==> src/rtl/lsu_pkg.sv <==
// Shared definitions for the load/store memory port: funct3 codes, FSM states,
// the registered command record and access-size helpers.
package lsu_pkg;

  localparam int LSU_ADDR_W = 32;
  localparam int LSU_DATA_W = 32;

  localparam logic [2:0] F3_B  = 3'b000;
  localparam logic [2:0] F3_H  = 3'b001;
  localparam logic [2:0] F3_W  = 3'b010;
  localparam logic [2:0] F3_BU = 3'b100;
  localparam logic [2:0] F3_HU = 3'b101;

  typedef enum logic [1:0] {
    IDLE = 2'd0,
    ACC0 = 2'd1,
    ACC1 = 2'd2,
    RESP = 2'd3
  } lsu_state_e;

  typedef struct packed {
    logic [2:0]            funct3;
    logic                  write;
    logic [LSU_ADDR_W-1:0] addr;
    logic [LSU_DATA_W-1:0] wdata;
  } lsu_cmd_t;

  // Byte mask of the access before lane shifting; the unsigned forms share the signed sizes.
  function automatic logic [3:0] size_mask(input logic [2:0] f3);
    case (f3[1:0])
      2'b00:   return 4'b0001;
      2'b01:   return 4'b0011;
      default: return 4'b1111;
    endcase
  endfunction

  function automatic logic [2:0] size_bytes(input logic [2:0] f3);
    case (f3[1:0])
      2'b00:   return 3'd1;
      2'b01:   return 3'd2;
      default: return 3'd4;
    endcase
  endfunction

  function automatic logic mode_legal(input logic [3:0] mode);
    if (mode[0]) return mode[3:1] inside {F3_B, F3_H, F3_W};
    return mode[3:1] inside {F3_B, F3_H, F3_W, F3_BU, F3_HU};
  endfunction

  function automatic logic access_split(input logic [2:0] f3, input logic [1:0] off);
    return ({1'b0, off} + size_bytes(f3)) > 3'd4;
  endfunction

endpackage

==> src/rtl/lsu_lane_align.sv <==
// Combinational lane steering: byte enables and write data for both beats,
// and the shifted, sign/zero-extended load result from the 64-bit assembly word.
module lsu_lane_align
  import lsu_pkg::*;
(
  input  logic [1:0]  off_i,
  input  logic [2:0]  funct3_i,
  input  logic [31:0] wdata_i,
  input  logic [63:0] asm_i,
  output logic [31:0] rdata_o,
  output logic [7:0]  be_o,
  output logic [63:0] wdat_o
);

  logic [31:0] sh_rd;

  always_comb begin
    be_o   = {4'h0, size_mask(funct3_i)} << off_i;
    wdat_o = {32'h0, wdata_i} << {off_i, 3'b000};
    sh_rd  = 32'(asm_i >> {off_i, 3'b000});
    rdata_o = sh_rd;
    case (funct3_i)
      F3_B:    rdata_o = {{24{sh_rd[7]}}, sh_rd[7:0]};
      F3_H:    rdata_o = {{16{sh_rd[15]}}, sh_rd[15:0]};
      F3_BU:   rdata_o = {24'h0, sh_rd[7:0]};
      F3_HU:   rdata_o = {16'h0, sh_rd[15:0]};
      default: rdata_o = sh_rd;
    endcase
  end

endmodule

==> src/rtl/lsu_mem_port.sv <==
// Load/store executor on a req/ack word bus; LSU_MISALIGN_SPLIT_EN splits word-crossing accesses into two beats.
// Latency accept->rsp: 1 (error), 2 + ack waits (single beat), 4 + ack waits (split); req_ready only while idle.
module lsu_mem_port
  import lsu_pkg::*;
#(
  parameter int ADDR_W = LSU_ADDR_W,
  parameter int DATA_W = LSU_DATA_W
) (
  input  logic              clk,
  input  logic              rst,
  input  logic              req_valid,
  output logic              req_ready,
  input  logic [3:0]        ram_mode,
  input  logic [ADDR_W-1:0] addr,
  input  logic [DATA_W-1:0] wdata,
  output logic              rsp_valid,
  output logic              rsp_err,
  output logic [DATA_W-1:0] rdata,
  output logic              bus_req,
  output logic              bus_we,
  output logic [ADDR_W-1:0] bus_addr,
  output logic [3:0]        bus_be,
  output logic [DATA_W-1:0] bus_wdata,
  input  logic              bus_ack,
  input  logic [DATA_W-1:0] bus_rdata
);

`ifdef LSU_MISALIGN_SPLIT_EN
  localparam logic SPLIT_EN = 1'b1;
`else
  localparam logic SPLIT_EN = 1'b0;
`endif

  lsu_state_e  state_q, state_d;
  lsu_cmd_t    cmd_q, cmd_d;
  logic        err_q, err_d;
  logic [63:0] asm_q, asm_d;

  logic [31:0] align_rdata;
  logic [7:0]  be8;
  logic [63:0] wdat64;

`ifdef LSU_MISALIGN_SPLIT_EN
  // Forces the idle bus cycle between the two beats of a split access.
  logic gap_q, gap_d;
`else
  logic unused_beat1;
  assign unused_beat1 = ^{be8[7:4], wdat64[63:32]};
`endif

  lsu_lane_align u_align (
    .off_i    (cmd_q.addr[1:0]),
    .funct3_i (cmd_q.funct3),
    .wdata_i  (cmd_q.wdata),
    .asm_i    (asm_q),
    .rdata_o  (align_rdata),
    .be_o     (be8),
    .wdat_o   (wdat64)
  );

  always_comb begin
    state_d   = state_q;
    cmd_d     = cmd_q;
    err_d     = err_q;
    asm_d     = asm_q;
`ifdef LSU_MISALIGN_SPLIT_EN
    gap_d     = 1'b0;
`endif
    req_ready = 1'b0;
    rsp_valid = 1'b0;
    rsp_err   = 1'b0;
    rdata     = '0;
    bus_req   = 1'b0;
    bus_we    = 1'b0;
    bus_addr  = '0;
    bus_be    = 4'h0;
    bus_wdata = '0;

    unique case (state_q)
      IDLE: begin
        req_ready = 1'b1;
        if (req_valid) begin
          cmd_d.funct3 = ram_mode[3:1];
          cmd_d.write  = ram_mode[0];
          cmd_d.addr   = addr;
          cmd_d.wdata  = wdata;
          err_d        = !mode_legal(ram_mode) ||
                         (!SPLIT_EN && access_split(ram_mode[3:1], addr[1:0]));
          asm_d        = '0;
          state_d      = err_d ? RESP : ACC0;
        end
      end

      ACC0: begin
        bus_req   = 1'b1;
        bus_we    = cmd_q.write;
        bus_addr  = {cmd_q.addr[ADDR_W-1:2], 2'b00};
        bus_be    = be8[3:0];
        bus_wdata = wdat64[31:0];
        if (bus_ack) begin
          asm_d   = {32'h0, bus_rdata};
          state_d = RESP;
`ifdef LSU_MISALIGN_SPLIT_EN
          if (|be8[7:4]) begin
            state_d = ACC1;
            gap_d   = 1'b1;
          end
`endif
        end
      end

`ifdef LSU_MISALIGN_SPLIT_EN
      ACC1: begin
        bus_req   = !gap_q;
        bus_we    = cmd_q.write;
        bus_addr  = {cmd_q.addr[ADDR_W-1:2] + 30'd1, 2'b00};
        bus_be    = be8[7:4];
        bus_wdata = wdat64[63:32];
        if (bus_ack && !gap_q) begin
          asm_d[63:32] = bus_rdata;
          state_d      = RESP;
        end
      end
`endif

      RESP: begin
        rsp_valid = 1'b1;
        rsp_err   = err_q;
        rdata     = (err_q || cmd_q.write) ? '0 : align_rdata;
        state_d   = IDLE;
      end

      default: state_d = IDLE;
    endcase
  end

  always_ff @(posedge clk or posedge rst) begin
    if (rst) begin
      state_q <= IDLE;
      cmd_q   <= '0;
      err_q   <= 1'b0;
      asm_q   <= '0;
`ifdef LSU_MISALIGN_SPLIT_EN
      gap_q   <= 1'b0;
`endif
    end else begin
      state_q <= state_d;
      cmd_q   <= cmd_d;
      err_q   <= err_d;
      asm_q   <= asm_d;
`ifdef LSU_MISALIGN_SPLIT_EN
      gap_q   <= gap_d;
`endif
    end
  end

endmodule

==> config.mk <==
export PLATFORM = ihp-sg13g2
export DESIGN_NAME = lsu_mem_port
export DESIGN_NICKNAME = d
export VERILOG_FILES = /design/src/rtl/lsu_pkg.sv /design/src/rtl/lsu_lane_align.sv /design/src/rtl/lsu_mem_port.sv
export SDC_FILE = /design/constraint.sdc
export NUM_CORES = 1
export LEC_CHECK = 0
export BUFFER_PORTS_ARGS = -buffer_cell sg13g2_buf_1
export CAP_MARGIN = 10
export CORE_UTILIZATION = 47
export CTS_CLUSTER_SIZE = 7
export DETAILED_ROUTE_END_ITERATION = 6
export GPL_ROUTABILITY_DRIVEN = 1
export GPL_TIMING_DRIVEN = 0
export PLACE_DENSITY_LB_ADDON = 0.3
export SLEW_MARGIN = 20
export SYNTH_ARGS = -nofsm -noshare
export SYNTH_HDL_FRONTEND = slang
export SYNTH_SLANG_ARGS = --single-unit
==> constraint.sdc <==
create_clock -name clk -period 2.2 [get_ports clk]
set_input_delay 0.11 -clock clk [delete_from_list [all_inputs] [get_ports clk]]
set_output_delay 0.11 -clock clk [all_outputs]
set_load 0.01 [all_outputs]
==> flow_metrics.tcl, run 1 <==
set metrics [dict create \
    total_power_mw 9.50 \
    syn_to_final_growth_pct 39.5 \
    tapCellCount 0 \
    maxSlewHeadroom_pct 82.5 \
    core-area_sq_mm 0.0210 \
    cts-resized-gates 0 \
    final_common_cell "buf_1" \
    gp_congestion 0.572 \
    pre_cts_ws_ns 0.486 \
    fin_crit_sh_pct 92.9 \
    final_util_pct 67.0 \
    antenna_left 0 \
    synth.distinct_cells 32 \
    power_density_mw_per_mm2 676 \
    cts_buffers 17 \
    ctsHtreeMaxLevel 4 \
    slew_viol_final 0 \
    first_pass_iters 5 \
    fin_nets 1009 \
    synth_area_sq_mm 0.0101 \
    wl_per_cell_um 31.2 \
    clock_sinks 103 \
    overflow 0 \
    cp.arrival_ns 1.93 \
    tightest_slew_ns 0.438 \
    grt_start_max_net_pins 17 \
    hold_viol_final 0 \
    drt-total-wl_um 28500 \
    die_x_um 181 \
    min_path_type "in2reg" \
    max_freq_mhz 490 \
    critPathRequiredTime_ns 2.09 \
    antenna_found_initial 0 \
    clk_latency_ns 0.30 \
    rsz0062_at_grt "false" \
    path_max_fanout 8 \
    die_height_um 181 \
    diodes 0 \
    synth_cells 547 \
    synth-seq-area-share_pct 50.1 \
    rows 38 \
    setup_tns_ns 0 \
    final_cell_mix "277 x buf_1, 103 x mux2_1, 103 x dfrbpq_1" \
    grtUsageTotal_pct 11.5 \
    hold_ws_ns 0.00526 \
    path_clk_slew_ns 0.03 \
    num_vias 5396 \
    drv_cap 0 \
    path_class "reg2out" \
    cp-start-kind "register" \
    p_leak_nw 548 \
    pin_count 209 \
    cts-root-buf "buf_8" \
    avgSynthCellArea_sq_um 18.4 \
    hpwlAfterDp_um 22300 \
    vdd_ir_drop_max_uv 8500 \
    grt_pass1_wl_um 42400 \
    worst_slack_ns 0.157 \
    num-fill-cells 992 \
    initial_core_util_pct 48.1 \
    status "finished, violations left" \
    cts_buffer_depth 2 \
    drv_fanout 1 \
    ys_seq_elements 103 \
    setup_viol 0 \
    drc_errors 0 \
    die-area_sq_mm 0.0329 \
    cts_tree "built" \
    avgViaCountPerCell 5.92 \
    synth_warnings 1 \
    portBuffers 206 \
    grt_pass1_vias 5640 \
    layout-drive-gt1-share_pct 6.25 \
    period_minus_slack_ns 2.04 \
    endpoint_kind "primary output" \
    drt_iter0_markers 406 \
    skew_ns 0.00902 \
    violations "max-fanout violations" \
]
-- layer usage --
layer	share of wire (%)	up-vias	track usage, %	wire length [um]
Metal1	-	2681	-	-
Metal2	52	2497	29.8	14800
Metal3	43	216	17.5	12300
Metal4	4.8	2	0.246	1350
Metal5	0.077	-	0	22
-- final timing paths --
check / endpoint / cells after the start / start / slack, ns
max: rdata[30] / 9 / cmd_q[32]$_DFFE_PP0P_ / 0.16
min: cmd_q[0]$_DFFE_PP0P_ / 2 / wdata[0] / 0.005
max reg2reg: asm_q[2]$_DFFE_PP0P_ / 8 / state_q[0]$_DFFE_PP0P_ / 0.92
min reg2reg: err_q$_DFFE_PP0P_ / 2 / err_q$_DFFE_PP0P_ / 0.30
max in group asynchronous: cmd_q[42]$_DFFE_PP0P_ / 6 / rst / 1.18
min in group asynchronous: asm_q[5]$_DFFE_PP0P_ / 4 / rst / 0.42
-- critical path, stage by stage, from the launching register on --
cell,delay (ns)
dfrbpq_1,0.18
buf_8,0.08
buf_8,0.07
buf_1,0.19
buf_8,0.14
buf_1,0.20
nor4_2,0.42
nand2_1,0.15
o21ai_1,0.07
buf_1,0.12
-- kinds of logic after synthesis --
logic type,synth area share (%)
muxes,19.5
other,0.0720
xor gates and xnor gates,0.144
DFF,50.1
and+or+nand+nor,12.9
AOI/OAI and AO/OA,9.87
buffers and inverters,7.35
-- stage by stage --
step | std cells | cell area, sq um
3_5_place_dp | 807 | 12000
2_1_floorplan | 548 | 10100
3_3_place_gp | 754 | 11600
5_1_grt | 912 | 14100
6_report | 912 | 14100
4_1_cts | 907 | 14000
-- state kept, by name, indices dropped and copies added, names as in the netlist --
register	cells
state_q	2
asm_q	32
cmd_q	68
err_q	1
-- Yosys cell counts, drive strengths merged --
library cell  count  share of area (%)
a21o              2               0.25
o21ai            30                2.7
nand2b            4               0.36
tielo             1              0.072
nor3             10               0.97
nand2            32                2.3
mux2            106                 19
dfrbpq          103                 50
nor2             44                3.3
nor2b             2               0.18
a221oi           10                1.4
nor4              1               0.22
or2               2               0.20
or4               1               0.14
a21oi            13                1.2
xor2              1               0.14
mux4              1               0.38
and2             58                5.2
a22oi            40                4.3
inv              41                2.3
buf              45                5.1
-- layout make-up --
cell class / instances / area [sq um] / area share (%)
Sequential cell: 103 / 5050 / 35.9
Buffer: 45 / 510 / 3.63
Inverter: 41 / 230 / 1.64
Tie cell: 2 / 14.5 / 0.103
Timing Repair Buffer: 338 / 3170 / 22.6
Clock buffer: 17 / 749 / 5.33
Clock inverter: 9 / 49.0 / 0.349
Multi-Input combinational cell: 357 / 4280 / 30.5
-- repair_timing --
item                                    4_1_cts  5_1_grt
hold buffers                                 74        5
endpoints found under the setup margin        0        1
setup buffers                                 0        0
endpoints found under the hold margin        74        5
-- report_power, final --
part           switching, mW  internal (mW)  total, mW
clock network          0.560           1.10       1.66
logic                   1.78           1.77       3.56
registers              0.440           3.84       4.28
Note: power is estimated with default switching activity, not from simulation.
==> run 2, diff against run 1 <==
CORE_UTILIZATION = 49   (was 47)
CTS_CLUSTER_DIAMETER = 200   (was default)
SYNTH_HIERARCHICAL = 1   (was default)
==> flow_metrics.tcl, run 2 <==
set metrics [dict create \
    hold_ws_ns 0.00824 \
    grt_start_max_net_pins 17 \
    path_class "reg2out" \
    cts_buffer_depth 2 \
    syn_to_final_growth_pct 38.2 \
    skew_ns 0.00530 \
    final_util_pct 70.3 \
    pin_count 209 \
    setup_tns_ns 0 \
    wl_per_cell_um 30.7 \
    place_inst 903 \
    cts-root-buf "buf_8" \
    startpoint "cmd_q[33]$_DFFE_PP0P_" \
    critPathRequiredTime_ns 2.09 \
    ctsHtreeMaxLevel 4 \
    cts_setup_buffers 0 \
    initial_core_util_pct 50.8 \
    dr_wl_metal3_um 13500 \
    tapCellCount 0 \
    synth_warnings 4 \
    ff2ff_path_depth 8 \
    rr_startpoint "state_q[0]$_DFFE_PP0P_" \
    clock_sinks 103 \
    layout-drive-gt1-share_pct 6.74 \
    drt_iter0_markers 446 \
    diodes 0 \
    fin_nets 1106 \
    avgViaCountPerCell 5.91 \
    die-area_sq_mm 0.0352 \
    rsz0062_at_grt "false" \
    fin_crit_sh_pct 92.3 \
    antenna_found_initial 0 \
    fin_cells 1009 \
    total_power_mw 10.6 \
    die_x_um 188 \
    maxUsedRoutingLayer "Metal4" \
    endpoint_kind "primary output" \
    drt-total-wl_um 31000 \
    crit_end "rdata[0]" \
    clk_latency_ns 0.30 \
    grt_pass1_wl_um 46000 \
    setup_viol 0 \
    hpwlAfterDp_um 24000 \
    avgSynthCellArea_sq_um 19.3 \
    final_common_cell "buf_1" \
    num-fill-cells 990 \
    portBuffers 206 \
    largest_registers "cmd_q (68), asm_q (32), state_q (2)" \
    hold_viol_final 0 \
    die_height_um 188 \
    grtUsageTotal_pct 11.6 \
    final_cell_mix "275 x buf_1, 137 x and2_1, 103 x dfrbpq_1" \
    rows 39 \
    vdd_ir_drop_max_uv 8150 \
    drc_errors 0 \
    maxSlewHeadroom_pct 84.7 \
    routedLengthmetal2_um 15700 \
    violations "max-fanout violations" \
    path_max_fanout 8 \
    cp-start-kind "register" \
    r2r-end "asm_q[17]$_DFFE_PP0P_" \
    drv_fanout 1 \
    cp.arrival_ns 1.92 \
    max_freq_mhz 492 \
    top_register "cmd_q" \
    antenna_left 0 \
    tightest_slew_ns 0.383 \
    regArea_sq_mm 0.00505 \
    multiInputGateArea_sq_mm 0.00537 \
    first_pass_iters 5 \
    r2r_slack_ns 0.95 \
    grt_pass1_vias 6036 \
    dr_wl_metal4_um 1770 \
    cts_tree "built" \
    overflow 0 \
    slew_viol_final 0 \
    synth_area_sq_mm 0.0114 \
    cts_buffers 17 \
    path_clk_slew_ns 0.03 \
    synth_cells 592 \
    num_vias 5961 \
    period_minus_slack_ns 2.03 \
    min_path_type "in2reg" \
    core-area_sq_mm 0.0224 \
    largest_reg_flops 68 \
    status "finished, violations left" \
    power_density_mw_per_mm2 674 \
    gp_congestion 0.595 \
    drv_cap 0 \
    p_leak_nw 558 \
]
run 2: cell types whose count changed in the layout (fill, tap and decap cells not counted), sizes merged, moves of 15 or more:
| cell | previous run | this run |
|---|---|---|
| o21ai | 30 | 12 |
| tielo | 2 | 51 |
| buf | 321 | 338 |
| mux4 | 1 | 34 |
| mux2 | 106 | 78 |
| a21oi | 13 | 28 |
| a21o | 2 | 25 |
| and2 | 58 | 137 |
| nor2 | 44 | 14 |
run 2: worst min path at each step:
stage / startpoint / to / slack (ns) / depth (start not counted)
3_3_place_gp: err_q$_DFFE_PP0P_ / err_q$_DFFE_PP0P_ / 0.28 / 2
2_1_floorplan: bus_rdata[0] / asm_q[0]$_DFFE_PP0P_ / 0.22 / 2
4_1_cts: wdata[10] / cmd_q[10]$_DFFE_PP0P_ / 0.00004 / 2
5_1_grt: bus_rdata[1] / asm_q[1]$_DFFE_PP0P_ / 0.0005 / 3
6_report: wdata[28] / cmd_q[28]$_DFFE_PP0P_ / 0.008 / 2
3_5_place_dp: bus_rdata[10] / asm_q[10]$_DFFE_PP0P_ / 0.29 / 3
run 2: layer usage:
metal,GRT usage [%],up-vias
Metal2,29.4,2771
Metal1,-,2929
Metal3,17.6,261
Metal4,0.804,0
Metal5,0,-
run 2: repair_timing:
action | CTS | global route
resized for setup | 1 | 2
pin swaps | 0 | 0
endpoints found under the setup margin | 1 | 2
hold buffers | 67 | 12
hold endpoints to repair | 67 | 12
run 2: where the power goes:
group	switching, mW	internal, mW
Sequential	0.519	3.84
Clock	0.572	1.10
Combinational	2.02	2.56
Total	3.11	7.51
run 2: critical path: stages, from the launching register on:
cell and delay, ns:
dfrbpq_1 0.19, buf_2 0.12, buf_8 0.10, buf_2 0.15
buf_4 0.15, buf_2 0.19, buf_2 0.14, buf_1 0.21
mux4_1 0.21, and2_1 0.09, buf_1 0.08
run 2: cell type report:
class	instances	share of cell area, %
Clock inverter	9	0.311
Sequential cell	103	32.0
Clock buffer	17	4.75
Multi-Input combinational cell	394	34.1
Timing Repair Buffer	341	20.3
Buffer	59	5.01
Tie cell	51	2.35
Inverter	35	1.22
run 2: through the flow:
stage / worst slack [ns] / area [sq um]
finish: 0.169 / 15800
detailed placement: 0.233 / 13700
global placement: -0.557 / 13300
CTS: 0.0519 / 15600
floorplan: 0.110 / 11800
global route: 0.0920 / 15800
==> run 3, diff against run 2 <==
CORE_UTILIZATION = 50   (was 49)
CTS_BUF_LIST = sg13g2_buf_4   (was default)
clock period = 1.8 ns   (was 2.2 ns; I/O delays follow)
==> flow_metrics.tcl, run 3 (synthesis gave the netlist of run 2 again) <==
set metrics [dict create \
    gp_congestion 0.592 \
    path_cells "buf_4 > buf_8 > buf_4 > buf_4 > buf_8 > buf_2 > buf_4 > mux4_1 > and2_1 > buf_1" \
    cts_buffer_depth 2 \
    grt_pass1_wl_um 46900 \
    drv_fanout 1 \
    fin_cells 1035 \
    p_leak_nw 533 \
    min_path_type "in2reg" \
    ff2ff_path_depth 8 \
    place_area_sq_mm 0.0137 \
    num_vias 6065 \
    place_inst 905 \
    drt-total-wl_um 31700 \
    die_height_um 186 \
    wl_per_cell_um 30.7 \
    tapCellCount 0 \
    cp.arrival_ns 1.59 \
    clk_latency_ns 0.30 \
    overflow 0 \
    largest_reg_flops 68 \
    slew_viol_final 0 \
    ctsHtreeMaxLevel 4 \
    syn_to_final_growth_pct 38.0 \
    diodes 0 \
    r2r_slack_ns 0.55 \
    setup_tns_ns 0 \
    final_area_sq_mm 0.0157 \
    final_common_cell "buf_1" \
    critPathRequiredTime_ns 1.71 \
    grt_start_max_net_pins 17 \
    first_pass_iters 5 \
    max_freq_mhz 595 \
    holdCritStartpoint "bus_ack" \
    hold_viol_final 0 \
    hpwlAfterDp_um 23800 \
    antenna_found_initial 0 \
    top_register "cmd_q" \
    core-area_sq_mm 0.0222 \
    layout-drive-gt1-share_pct 7.73 \
    drv_cap 0 \
    initial_core_util_pct 51.3 \
    violations "max-fanout violations" \
    rsz0062_at_grt "false" \
    path_class "reg2out" \
    antenna_left 0 \
    drc_errors 0 \
    grtUsageTotal_pct 12.2 \
    path_max_fanout 8 \
    holdPathEnd "asm_q[2]$_DFFE_PP0P_" \
    rr_startpoint "state_q[0]$_DFFE_PP0P_" \
    grt_pass1_vias 6178 \
    fin_crit_sh_pct 93.4 \
    endpoint_kind "primary output" \
    setup_viol 0 \
    clock_sinks 103 \
    status "finished, violations left" \
    cts-root-buf "buf_4" \
    cp_num_buf_inv 8 \
    tightest_slew_ns 0.344 \
    cpMaxStageDelayCell "dfrbpq_2" \
    drt_iter0_markers 437 \
    r2r-end "asm_q[17]$_DFFE_PP0P_" \
    power_density_mw_per_mm2 760 \
    hold_depth 5 \
    die_x_um 186 \
    rows 39 \
    worst_path_most_repeated_cell "buf_4" \
    avgViaCountPerCell 5.86 \
    largest_registers "cmd_q (68), asm_q (32), state_q (2)" \
    die-area_sq_mm 0.0346 \
    cp-start-kind "register" \
    cp_top_family "buffers and inverters" \
    pin_count 209 \
    startpoint "cmd_q[33]$_DFFE_PP0P_" \
    cpPeakStageDelay_ns 0.20 \
    period_minus_slack_ns 1.68 \
    portBuffers 206 \
    skew_ns 0.00702 \
    path_clk_slew_ns 0.05 \
    cts_tree "built" \
    fin_nets 1132 \
    final_cell_mix "270 x buf_1, 137 x and2_1, 102 x dfrbpq_1" \
    vdd_ir_drop_max_uv 19200 \
    cts_buffers 17 \
    maxSlewHeadroom_pct 86.3 \
]
## run 3: changes by cell type in the layout (fill, tap and decap cells not counted), moves of 2 or more
cell / change
dlygate4sd3_1: +21
buf_8: +2
buf_1: -5
buf_16: -16
buf_4: +23
## run 3: area by class of cell
cell class / instances / area, sq um
Fill cell: 1003 / 6480
Multi-Input combinational cell: 394 / 5370
Sequential cell: 103 / 5050
Timing Repair Buffer: 367 / 3650
Buffer: 59 / 809
Tie cell: 51 / 370
Clock buffer: 17 / 247
Inverter: 35 / 194
Clock inverter: 9 / 49.0
## run 3: worst max path at each step
stage	endpoint	slack, ns	cells past startpoint
floorplan	asm_q[0]$_DFFE_PP0P_	0.60	1
global placement	asm_q[28]$_DFFE_PP0P_	0.20	2
detailed placement	rdata[0]	-0.13	10
CTS	rdata[0]	0.004	10
global route	rdata[21]	0.001	10
finish	rdata[0]	0.12	10
## run 3: what timing repair did
item | CTS | global route
endpoints found under the setup margin | 58 | 48
setup buffers | 0 | 3
pin swaps | 0 | 0
hold buffers | 99 | 1
endpoints found under the hold margin | 99 | 1
gates cloned | 0 | 0
gates resized for setup | 13 | 10
## run 3: worst min-delay path: stages
cell     delay, ns
buf_1         0.06
and2_1        0.09
buf_8         0.09
a22oi_1       0.07
inv_1         0.03
## run 3: where the power goes
group          internal [mW]  switching (mW)
clock network          0.361           0.510
logic                   3.26            2.51
registers               4.68           0.641
## run 3: through the flow
stage	hold WS [ns]	util [%]	worst slack (ns)	power, mW
global placement	0.264	59.7	0.203	10.4
floorplan	0.201	-	0.601	9.13
CTS	0.00713	70.3	0.00418	11.8
finish	0.162	70.8	0.118	12.0
detailed placement	0.265	61.6	-0.126	10.7
global route	0.142	70.8	0.00124	12.6
## run 3: per-layer routing
metal   track usage (%)  share of wire [%]  vias up  routed length (um)
Metal4            0.775                6.3        2                2010
Metal1                -                  -     2975                   -
Metal3             18.2                 42      249               13400
Metal2             31.3                 51     2839               16300
Metal5                0              0.079        -                  25
